[src/rtl/alu_req_arbiter_if.sv]
// alu_req_arbiter_if: command/response ports of both requesters plus the ALU hookup.
interface alu_req_arbiter_if #(parameter int WIDTH = 32, parameter int CNT_W = 16);
  logic req0_valid, req1_valid, req0_ready, req1_ready;
  logic [2:0] req0_op, req1_op;
  logic [WIDTH-1:0] req0_a, req0_b, req1_a, req1_b;
  logic rsp0_valid, rsp1_valid, rsp0_ready, rsp1_ready;
  logic [WIDTH-1:0] rsp_result;
  logic rsp_zero, rsp_err;
  logic [2:0] alu_control;
  logic [WIDTH-1:0] alu_a, alu_b, alu_result;
  logic alu_zero, busy, grant_id;
  logic [CNT_W-1:0] op_count;
  modport slave (
    input req0_valid, req0_op, req0_a, req0_b, req1_valid, req1_op, req1_a, req1_b,
    input rsp0_ready, rsp1_ready, alu_result, alu_zero,
    output req0_ready, req1_ready, rsp0_valid, rsp1_valid, rsp_result, rsp_zero, rsp_err,
    output alu_control, alu_a, alu_b, busy, grant_id, op_count
  );
  modport master (
    output req0_valid, req0_op, req0_a, req0_b, req1_valid, req1_op, req1_a, req1_b,
    output rsp0_ready, rsp1_ready, alu_result, alu_zero,
    input req0_ready, req1_ready, rsp0_valid, rsp1_valid, rsp_result, rsp_zero, rsp_err,
    input alu_control, alu_a, alu_b, busy, grant_id, op_count
  );
endinterface

[src/rtl/alu_req_arbiter.sv]
// alu_req_arbiter: round-robin sharing of one combinational ALU between two valid/ready requesters.
module alu_req_arbiter #(
  parameter int WIDTH = 32,
  parameter int CNT_W = 16
) (
  input logic clk,
  input logic rst_n,
  alu_req_arbiter_if.slave bus
);
  typedef enum logic [1:0] {IDLE, EXEC, RESP} state_t;
  state_t state, state_nx;
  logic ptr, sel, accept, hs, legal, grant, zero, err;
  logic [2:0] op;
  logic [WIDTH-1:0] a, b, result;
  logic [CNT_W-1:0] count;
  always_comb begin
    sel = (bus.req0_valid && bus.req1_valid) ? ptr : bus.req1_valid;
    accept = rst_n && state == IDLE && (bus.req0_valid || bus.req1_valid);
    hs = state == RESP && (grant ? bus.rsp1_ready : bus.rsp0_ready);
    legal = op inside {3'b000, 3'b001, 3'b010, 3'b110, 3'b111};
    state_nx = state;
    case (state)
      IDLE: if (accept) state_nx = EXEC;
      EXEC: state_nx = RESP;
      RESP: if (hs) state_nx = IDLE;
      default: state_nx = IDLE;
    endcase
  end
  // Priority pointer only moves on a completed response, so contention alternates.
  always_ff @(posedge clk or negedge rst_n)
    if (!rst_n) begin
      state <= IDLE;
      ptr <= 1'b0;
      op <= '0;
      a <= '0;
      b <= '0;
      grant <= 1'b0;
      result <= '0;
      zero <= 1'b0;
      err <= 1'b0;
      count <= '0;
    end else begin
      state <= state_nx;
      if (accept) begin
        op <= sel ? bus.req1_op : bus.req0_op;
        a <= sel ? bus.req1_a : bus.req0_a;
        b <= sel ? bus.req1_b : bus.req0_b;
        grant <= sel;
      end
      if (state == EXEC) begin
        result <= legal ? bus.alu_result : '0;
        zero <= legal && bus.alu_zero;
        err <= !legal;
      end
      if (hs) begin
        ptr <= !grant;
        count <= count + 1'b1;
      end
    end
  assign bus.req0_ready = accept && !sel;
  assign bus.req1_ready = accept && sel;
  assign bus.rsp0_valid = state == RESP && !grant;
  assign bus.rsp1_valid = state == RESP && grant;
  assign bus.rsp_result = result;
  assign bus.rsp_zero = zero;
  assign bus.rsp_err = err;
  assign bus.alu_control = op;
  assign bus.alu_a = a;
  assign bus.alu_b = b;
  assign bus.busy = state != IDLE;
  assign bus.grant_id = grant;
  assign bus.op_count = count;
endmodule

[src/flat_wrapper.sv]
// flat-port wrapper written by rule: the top's interface ports become plain ports
module alu_req_arbiter_flat 
#(
  parameter int WIDTH = 32,
  parameter int CNT_W = 16
)
  (clk, rst_n, bus_req0_valid, bus_req0_op, bus_req0_a, bus_req0_b, bus_req1_valid, bus_req1_op, bus_req1_a, bus_req1_b, bus_rsp0_ready, bus_rsp1_ready, bus_alu_result, bus_alu_zero, bus_req0_ready, bus_req1_ready, bus_rsp0_valid, bus_rsp1_valid, bus_rsp_result, bus_rsp_zero, bus_rsp_err, bus_alu_control, bus_alu_a, bus_alu_b, bus_busy, bus_grant_id, bus_op_count);
  alu_req_arbiter_if #(.WIDTH(WIDTH), .CNT_W(CNT_W)) bus_i ();
  input logic clk;
  input logic rst_n;
  input wire logic [$bits(bus_i.req0_valid)-1:0] bus_req0_valid;
  input wire logic [$bits(bus_i.req0_op)-1:0] bus_req0_op;
  input wire logic [$bits(bus_i.req0_a)-1:0] bus_req0_a;
  input wire logic [$bits(bus_i.req0_b)-1:0] bus_req0_b;
  input wire logic [$bits(bus_i.req1_valid)-1:0] bus_req1_valid;
  input wire logic [$bits(bus_i.req1_op)-1:0] bus_req1_op;
  input wire logic [$bits(bus_i.req1_a)-1:0] bus_req1_a;
  input wire logic [$bits(bus_i.req1_b)-1:0] bus_req1_b;
  input wire logic [$bits(bus_i.rsp0_ready)-1:0] bus_rsp0_ready;
  input wire logic [$bits(bus_i.rsp1_ready)-1:0] bus_rsp1_ready;
  input wire logic [$bits(bus_i.alu_result)-1:0] bus_alu_result;
  input wire logic [$bits(bus_i.alu_zero)-1:0] bus_alu_zero;
  output wire logic [$bits(bus_i.req0_ready)-1:0] bus_req0_ready;
  output wire logic [$bits(bus_i.req1_ready)-1:0] bus_req1_ready;
  output wire logic [$bits(bus_i.rsp0_valid)-1:0] bus_rsp0_valid;
  output wire logic [$bits(bus_i.rsp1_valid)-1:0] bus_rsp1_valid;
  output wire logic [$bits(bus_i.rsp_result)-1:0] bus_rsp_result;
  output wire logic [$bits(bus_i.rsp_zero)-1:0] bus_rsp_zero;
  output wire logic [$bits(bus_i.rsp_err)-1:0] bus_rsp_err;
  output wire logic [$bits(bus_i.alu_control)-1:0] bus_alu_control;
  output wire logic [$bits(bus_i.alu_a)-1:0] bus_alu_a;
  output wire logic [$bits(bus_i.alu_b)-1:0] bus_alu_b;
  output wire logic [$bits(bus_i.busy)-1:0] bus_busy;
  output wire logic [$bits(bus_i.grant_id)-1:0] bus_grant_id;
  output wire logic [$bits(bus_i.op_count)-1:0] bus_op_count;
  assign bus_i.req0_valid = bus_req0_valid;
  assign bus_i.req0_op = bus_req0_op;
  assign bus_i.req0_a = bus_req0_a;
  assign bus_i.req0_b = bus_req0_b;
  assign bus_i.req1_valid = bus_req1_valid;
  assign bus_i.req1_op = bus_req1_op;
  assign bus_i.req1_a = bus_req1_a;
  assign bus_i.req1_b = bus_req1_b;
  assign bus_i.rsp0_ready = bus_rsp0_ready;
  assign bus_i.rsp1_ready = bus_rsp1_ready;
  assign bus_i.alu_result = bus_alu_result;
  assign bus_i.alu_zero = bus_alu_zero;
  assign bus_req0_ready = bus_i.req0_ready;
  assign bus_req1_ready = bus_i.req1_ready;
  assign bus_rsp0_valid = bus_i.rsp0_valid;
  assign bus_rsp1_valid = bus_i.rsp1_valid;
  assign bus_rsp_result = bus_i.rsp_result;
  assign bus_rsp_zero = bus_i.rsp_zero;
  assign bus_rsp_err = bus_i.rsp_err;
  assign bus_alu_control = bus_i.alu_control;
  assign bus_alu_a = bus_i.alu_a;
  assign bus_alu_b = bus_i.alu_b;
  assign bus_busy = bus_i.busy;
  assign bus_grant_id = bus_i.grant_id;
  assign bus_op_count = bus_i.op_count;
  alu_req_arbiter #(.WIDTH(WIDTH), .CNT_W(CNT_W)) u_core (.clk(clk), .rst_n(rst_n), .bus(bus_i));
endmodule
[config.mk]
export PLATFORM = asap7
export DESIGN_NAME = alu_req_arbiter_flat
export DESIGN_NICKNAME = d
export VERILOG_FILES = /design/src/rtl/alu_req_arbiter_if.sv /design/src/rtl/alu_req_arbiter.sv /design/src/flat_wrapper.sv
export SDC_FILE = /design/constraint.sdc
export NUM_CORES = 1
export LEC_CHECK = 0
export BUFFER_PORTS_ARGS = -buffer_cell BUFx2_ASAP7_75t_R
export CELL_PAD_IN_SITES_DETAIL_PLACEMENT = 0
export CELL_PAD_IN_SITES_GLOBAL_PLACEMENT = 2
export CORE_ASPECT_RATIO = 2
export CORE_MARGIN = 2
export CORE_UTILIZATION = 30
export CORNER = BC
export CTS_CLUSTER_SIZE = 28
export DETAILED_ROUTE_END_ITERATION = 8
export PLACE_DENSITY = 0.91
export SLEW_MARGIN = 20
export SYNTH_ARGS = -nofsm -noshare
export SYNTH_HDL_FRONTEND = slang
export SYNTH_SLANG_ARGS = --single-unit
[constraint.sdc]
# times in ps, capacitances in fF
create_clock -name clk -period 320 [get_ports clk]
set_clock_uncertainty 15 [all_clocks]
set_input_delay 64 -clock clk [delete_from_list [all_inputs] [get_ports clk]]
set_output_delay 64 -clock clk [all_outputs]
set_load 1 [all_outputs]
==> results of run 1 <==
flip-flops by register name, indices dropped and copies added (netlist names):
register	cells
u_core.bus.rsp_err	1
u_core.bus.rsp_zero	1
u_core.bus.alu_control	3
u_core.state	2
u_core.bus.alu_b	32
u_core.bus.op_count	16
u_core.bus.rsp_result	32
u_core.bus.alu_a	32
u_core.bus.grant_id	1
u_core.ptr	1
layer usage:
| layer | wire length [um] | track usage | vias up |
|---|---|---|---|
| M2 | 764 | 0.130 | 3483 |
| M4 | 379 | 0.0507 | 217 |
| M6 | 0 | 0 | 0 |
| M7 | 0 | 0 | - |
| M3 | 1140 | 0.141 | 542 |
| M5 | 335 | 0.0615 | 0 |
| M1 | - | - | 2289 |
worst max-delay path, cell delays in order, from the launching register on:
cell	delay (ps)
DFFASRHQNx1	56
AND3x2	30
OA211x2	45
BUFx2	26
cells in the mapped netlist, drive strengths merged:
library cell | n | share of area
INV | 123 | 0.070
DFFASRHQN | 121 | 0.60
AO222 | 67 | 0.15
AO22 | 33 | 0.057
BUF | 29 | 0.031
XNOR2 | 15 | 0.033
OR3 | 10 | 0.014
OR4 | 7 | 0.0095
AND3 | 4 | 0.0048
AOI21 | 3 | 0.0046
NAND2 | 3 | 0.0034
OAI21 | 3 | 0.0046
OR2 | 3 | 0.0034
OR5 | 3 | 0.0046
AND2 | 2 | 0.0023
OA211 | 2 | 0.0030
AOI22 | 1 | 0.0019
NOR2 | 1 | 0.0011
TIEHI | 1 | 0.00057
power by group through the flow:
stage	sequential, uW	combinational (uW)	clock, uW
2_1_floorplan	1040	678	0
3_3_place_gp	1050	1120	0
3_5_place_dp	1050	1130	0
4_1_cts	1040	1140	845
5_1_grt	1060	1190	869
6_report	1040	1130	837
stage by stage:
stage | hold WS, ps | power, uW | std cells | worst slack [ps] | util
floorplan | 23.2 | 1710 | 551 | 99.6 | -
global placement | 25.0 | 2170 | 991 | 64.4 | 0.423
detailed placement | 26.0 | 2180 | 991 | 62.9 | 0.423
CTS | 1.28 | 3030 | 1052 | 15.4 | 0.460
global route | 0.0224 | 3110 | 1054 | 9.36 | 0.460
finish | 0.989 | 3010 | 1054 | 20.0 | 0.460
cells by family after synthesis:
kind of cell,Yosys count,share of synthesized area
and+or+nand+nor,33,0.0427
other,1,0.000571
buffers and inverters,152,0.101
xor gates and xnor gates,15,0.0328
DFF,121,0.599
AOI/OAI and AO/OA,109,0.224
worst paths after layout:
kind                                    start                        end  cells after the start
min                        bus_alu_result[14]  u_core.bus.rsp_result[14]                      2
max in group asynchronous               rst_n  u_core.bus.rsp_result[24]                      2
max                           u_core.state[0]             bus_req0_ready                      3
min in group asynchronous               rst_n       u_core.bus.alu_a[19]                      2
max reg2reg                   u_core.state[0]       u_core.bus.alu_a[14]                      4
min reg2reg                u_core.bus.rsp_err         u_core.bus.rsp_err                      1
layout make-up:
class,instances,area (sq um)
Tie cell,121,5.29
Fill cell,1238,136
Clock inverter,13,1.36
Tap cell,166,4.84
Sequential cell,121,45.9
Multi-Input combinational cell,157,22.9
Inverter,123,5.39
Timing Repair Buffer,334,24.5
Clock buffer,19,5.66
==> impl_metrics.yaml, run 1 <==
pwr:
  power_frac_seq: 0.347
  switchingPower_uw: 934
  p_sw_frac: 0.311
  pwr-share-comb: 0.375
  p_int_uw: 2070
  vdd_drop_max_uv: 11400
  power_frac_clock: 0.279
  leakage_uw: 0.0498
  p_per_area_nw_per_um2: 25900
cells_and_area:
  antennaDiodeCount: 0
  syn_to_final_growth_pct: 51.3
  drive_gt1_frac: 0.514
  fin_area_sq_um: 116
  layout_common_cells: "325 x BUFx2, 122 x INVx1, 121 x DFFASRHQNx1, 121 x TIEHIx1, 67 x AO222x2"
  layout_commonest_cell: "BUFx2"
  fin_nets: 1048
placed_design:
  routabilityCongestion: 0.573
  post-dp-hpwl_um: 2080
  io_buffer_count: 295
  placed_area_sq_um: 107
routing:
  wl_per_cell_um: 2.49
  drt-pass1-iter-count: 4
  routed_wl_um: 2620
  drt_iter0_markers: 171
  drtAntennaViolNets: 0
  viasPerCell: 6.20
  vias: 6531
  drcViolationCount: 0
timing:
  min_period_ps: 300
  worstMarginPinSlew_ps: 181
  rsz0062_at_grt: "false"
  maxSlewHeadroom: 0.434
  finalCritPeriodShare: 0.937
  drv_slew: 0
  finalHoldViolCount: 0
  finalSetupViolCount: 0
  clock.fmax_ghz: 3.33
  tns_ps: 0
grt:
  grt_max_degree: 63
  grtUsageTotal: 0.0768
  grt-ovfl-total: 0
  grt_pass1_wl_um: 3740
  grt_pass1_vias: 6129
yosys:
  ys_types: 28
  synth-warning-count: 1
  ys_seq_area_frac: 0.599
  syn_inst: 431
  synth_seq_cells: 121
  syn_area_sq_um: 76.6
  syn_area_per_cell_sq_um: 0.178
floorplanning:
  initial_core_util: 0.304
  core_area_sq_um: 252
  die_h_um: 26.6
  io_pins: 296
  die_w_um: 15.3
  rows: 83
  die_area_sq_um: 407
clock_tree:
  clock_path_buffers: 2
  cts_tree: "built"
  h-tree-depth: 4
  post-cts-setup-buffers: 0
  clk_latency_ps: 61
  ctsResizeCount: 0
  cts_hold_buffers: 29
  cts_root_buf: "BUFx8"
  clock_sinks: 121
  numCtsBuffers: 17
  clk_pin_slew_ps: 10
worst_setup_path:
  critPathKind: "flop to primary output"
  crit_required_ps: 241
  r2r_slack_ps: 77
  cp_data_arrival_time_ps: 221
  cp-start-kind: "flop"
  worst-path-max-fanout: 26
  end_kind: "primary output"
job:
  drv_cap: 0
hold_path:
  min_path_type: "primary input to flop"
outcome:
  outcome: "finished, final reports clean"
Note: power is estimated with default switching activity, not from simulation.
==> run 2, diff against run 1 <==
PLACE_DENSITY = 0.88   (was 0.91)
==> impl_metrics.yaml, run 2 (synthesized netlist as in run 1, its figures left out) <==
outcome:
  outcome: "finished, final reports clean"
clock_tree:
  h-tree-depth: 4
  cts_tree: "built"
  cts_root_buf: "BUFx8"
  numCtsBuffers: 17
  clock_path_buffers: 2
  ctsResizeCount: 0
  clk_latency_ps: 60
  clk_pin_slew_ps: 9
  clock_sinks: 121
timing:
  min_period_ps: 292
  finalCritPeriodShare: 0.912
  finalSetupViolCount: 0
  clock.fmax_ghz: 3.43
  rsz0062_at_grt: "false"
  finalHoldViolCount: 0
  tns_ps: 0
  final.setup.worst_slack_ps: 28.2
  maxSlewHeadroom: 0.562
  drv_slew: 0
  worstMarginPinSlew_ps: 140
grt:
  grt_max_degree: 73
  grtUsageTotal: 0.0759
  grt_pass1_wl_um: 3710
  grt-ovfl-total: 0
  grt_pass1_vias: 6055
hold_path:
  min_path_type: "primary input to flop"
routing:
  viasPerCell: 6.26
  routed_wl_um: 2590
  wl_per_cell_um: 2.48
  drcViolationCount: 0
  drt-pass1-iter-count: 4
  drtAntennaViolNets: 0
  drt_iter0_markers: 194
  vias: 6544
cells_and_area:
  fin_nets: 1040
  drive_gt1_frac: 0.509
  layout_commonest_cell: "BUFx2"
  antennaDiodeCount: 0
  n_fill_cell: 1315
  layoutNonFillerInstCount: 1046
  layout_common_cells: "320 x BUFx2, 122 x INVx1, 121 x DFFASRHQNx1, 121 x TIEHIx1, 67 x AO222x2"
  syn_to_final_growth_pct: 51.2
worst_setup_path:
  cp.buffers_inverters: 1
  cp-start-kind: "flop"
  cpPeakStageDelay_ps: 57
  crit_family: "flip-flops"
  r2r_slack_ps: 72
  critPathSlowestCell: "DFFASRHQNx1"
  worst-path-max-fanout: 15
  end_kind: "primary output"
  crit_required_ps: 241
  crit_chain: "AND3x2 > OA211x2 > BUFx2"
  critPathKind: "flop to primary output"
  cp_data_arrival_time_ps: 213
floorplanning:
  rows: 83
  die_w_um: 15.3
  die_area_sq_um: 407
  die_h_um: 26.6
  io_pins: 296
  core_area_sq_um: 252
  initial_core_util: 0.304
placed_design:
  place_inst: 990
  post-dp-hpwl_um: 2050
  routabilityCongestion: 0.558
  io_buffer_count: 295
  pre_cts_ws_ps: 74.2
pwr:
  vdd_drop_max_uv: 14200
  leakage_uw: 0.0503
  p_per_area_nw_per_um2: 26300
job:
  drv_cap: 0
run 2: changes by cell type in the layout (fill, tap and decap cells not counted):
cell,previous run,this run
BUFx2,325,320
BUFx3,8,4
BUFx12,0,3
INVx4,7,4
BUFx6f,1,3
BUFx24,0,1
BUFx8,3,2
CKINVDCx5p33,1,0
INVx3,3,4
INVx5,2,1
run 2: what timing repair did:
action,4_1_cts,5_1_grt
hold buffers,24,0
endpoints found under the hold margin,24,0
setup buffers,0,0
setup endpoints to repair,0,0
run 2: final timing paths:
path | from | endpoint | depth (start not counted)
worst max register to register | u_core.state[1] | u_core.bus.rsp_result[29] | 5
worst min register to register | u_core.bus.rsp_err | u_core.bus.rsp_err | 1
max in group asynchronous | rst_n | u_core.bus.alu_a[20] | 3
worst max-delay path | u_core.state[0] | bus_req0_ready | 3
worst min-delay path | bus_alu_result[8] | u_core.bus.rsp_result[8] | 2
min in group asynchronous | rst_n | u_core.bus.alu_a[18] | 2
run 2: power breakdown:
group,switching (uW),leakage [uW],internal [uW]
combinational,525,0.0298,608
sequential,106,0.0136,935
clock,288,0.00683,578
total,919,0.0503,2120
run 2: routing by layer:
| layer | GRT usage | routed length [um] | up-vias | share of wire |
|---|---|---|---|---|
| M1 | - | - | 2277 | - |
| M2 | 0.140 | 824 | 3526 | 0.32 |
| M3 | 0.130 | 1070 | 559 | 0.41 |
| M4 | 0.0579 | 403 | 182 | 0.16 |
| M5 | 0.0542 | 290 | 0 | 0.11 |
| M6 | 0 | 0 | 0 | 0 |
| M7 | 0 | 0 | - | 0 |
run 2: layout make-up:
cell class	instances	area, sq um	area share
Multi-Input combinational cell	157	22.9	0.198
Sequential cell	121	45.9	0.396
Timing Repair Buffer	326	24.4	0.211
Tie cell	121	5.29	0.0457
Clock inverter	9	0.744	0.00642
Tap cell	166	4.84	0.0418
Inverter	123	5.39	0.0466
Clock buffer	23	6.33	0.0547
run 2: through the flow:
step	total power (uW)	hold slack, ps	utilization	cell area, sq um
CTS	3070	0.206	0.460	116
floorplan	1710	23.2	-	81.8
detailed placement	2190	25.2	0.425	107
global placement	2180	24.6	0.425	107
finish	3040	3.40	0.460	116
global route	3150	0.874	0.460	116
==> run 3, diff against run 2 <==
BUFFER_PORTS_ARGS = not set   (was -buffer_cell BUFx2_ASAP7_75t_R)
DONT_BUFFER_PORTS = 1   (was not set)
PLACE_DENSITY = 0.71   (was 0.88)
==> impl_metrics.yaml, run 3 (synthesized netlist as in run 1, its figures left out) <==
worst_setup_path:
  r2r_slack_ps: 45
  endpoint: "bus_req0_ready"
  cpPeakStageDelay_ps: 58
  startpoint: "u_core.state[0]"
  r2r_cells: 5
  crit_family: "flip-flops"
  cp-start-kind: "flop"
  worst-path-max-fanout: 25
  cp.buffers_inverters: 0
  critPathSlowestCell: "DFFASRHQNx1"
  end_kind: "primary output"
  critPathKind: "flop to primary output"
  cp_data_arrival_time_ps: 206
  r2r_start: "u_core.state[0]"
  crit_required_ps: 241
  cp.depth: 2
  crit_chain: "AND3x2 > OA211x2"
  r2r-end: "u_core.bus.alu_a[28]"
placed_design:
  io_buffer_count: 0
  post-dp-hpwl_um: 1890
  routabilityCongestion: 0.576
clock_tree:
  cts_tree: "built"
  post-cts-setup-buffers: 0
  clock_path_buffers: 2
  clk_pin_slew_ps: 10
  cts_root_buf: "BUFx8"
  clock_sinks: 121
  numCtsBuffers: 17
  clk_latency_ps: 62
  h-tree-depth: 4
  cts_hold_buffers: 146
routing:
  wl_m3_um: 1130
  drt-pass1-iter-count: 4
  vias: 6059
  routed_wl_um: 2500
  drtAntennaViolNets: 0
  wl_m4_um: 437
  drt_iter0_markers: 214
  m2Wirelength_um: 686
  viasPerCell: 6.56
  drcViolationCount: 0
  wl_per_cell_um: 2.70
timing:
  min_period_ps: 285
  finalHoldViolCount: 1
  clock.fmax_ghz: 3.51
  hold-worst-slack_ps: -1.24
  finalSetupViolCount: 0
  worstMarginPinSlew_ps: 332
  maxSlewHeadroom: -0.0363
  rsz0062_at_grt: "false"
  drv_slew: 20
  finalCritPeriodShare: 0.891
  tns_ps: 0
grt:
  grt_pass1_vias: 5590
  grtUsageTotal: 0.0720
  grt-ovfl-total: 0
  grt_max_degree: 122
  grt_pass1_wl_um: 3510
floorplanning:
  die_h_um: 26.6
  initial_core_util: 0.304
  die_area_sq_um: 407
  rows: 83
  core_area_sq_um: 252
  io_pins: 296
  die_w_um: 15.3
cells_and_area:
  n_fill_cell: 1141
  antennaDiodeCount: 0
  drive_gt1_frac: 0.430
  syn_to_final_growth_pct: 39.1
  fin_util: 0.423
  fin_nets: 918
  layout_common_cells: "197 x BUFx2, 122 x INVx1, 121 x DFFASRHQNx1, 121 x TIEHIx1, 67 x AO222x2"
  multi_input_area_sq_um: 22.9
  layout_commonest_cell: "BUFx2"
  final-seq-area_sq_um: 45.9
hold_path:
  min_path_type: "primary input to async pin"
outcome:
  violations: "hold timing, slew limit"
  outcome: "finished, violations left"
job:
  drv_cap: 0
pwr:
  p_per_area_nw_per_um2: 28100
  leakage_uw: 0.0441
  vdd_drop_max_uv: 15400
==> run 3: cell type report <==
cell class | count | share of cell area
sequential | 121 | 0.431
multi-input combinational | 157 | 0.215
timing repair buffer | 204 | 0.143
clock buffer | 20 | 0.0559
inverter | 123 | 0.0507
tie | 121 | 0.0497
tap | 166 | 0.0455
clock inverter | 12 | 0.00999
==> run 3: where the power goes <==
group          internal [uW]  total [uW]  leakage [uW]  switching, uW
Clock                    557         857       0.00678            300
Combinational            568        1090        0.0237            518
Sequential               937        1050        0.0136            108
==> run 3: layer usage <==
metal,share of wire,up-vias,track usage
M1,-,2028,-
M2,0.27,3216,0.121
M3,0.45,622,0.135
M4,0.18,193,0.0567
M5,0.098,0,0.0469
M6,0,0,0
M7,0,-,0
==> run 3: worst min path at each step <==
stage | endpoint | slack, ps | depth (start not counted)
after floorplan | u_core.bus.rsp_err | 23 | 1
after global placement | u_core.bus.rsp_err | 25 | 1
after detailed placement | u_core.bus.rsp_err | 26 | 1
after CTS | u_core.bus.alu_b[29] | -7 | 1
after global routing | u_core.bus.rsp_result[11] | 0.3 | 2
final | u_core.bus.op_count[1] | -1 | 2
==> run 3: stage by stage <==
step	setup WS (ps)	hold slack (ps)	instance area [sq um]	cells	total power (uW)
final	34.9	-1.24	106	924	2990
after global routing	28.4	0.301	106	924	3100
after CTS	34.4	-6.59	103	872	2930
after detailed placement	46.9	25.6	84.9	694	1840
after global placement	54.9	24.8	84.9	694	1830
after floorplan	99.6	23.2	81.8	551	1710
==> run 3: worst reg2reg max path, stage delays in order (launching register included) <==
cell and delay [ps]:
DFFASRHQNx1 58, AND3x2 31, AND3x1 36, BUFx3 35, AO222x2 68, BUFx2 14
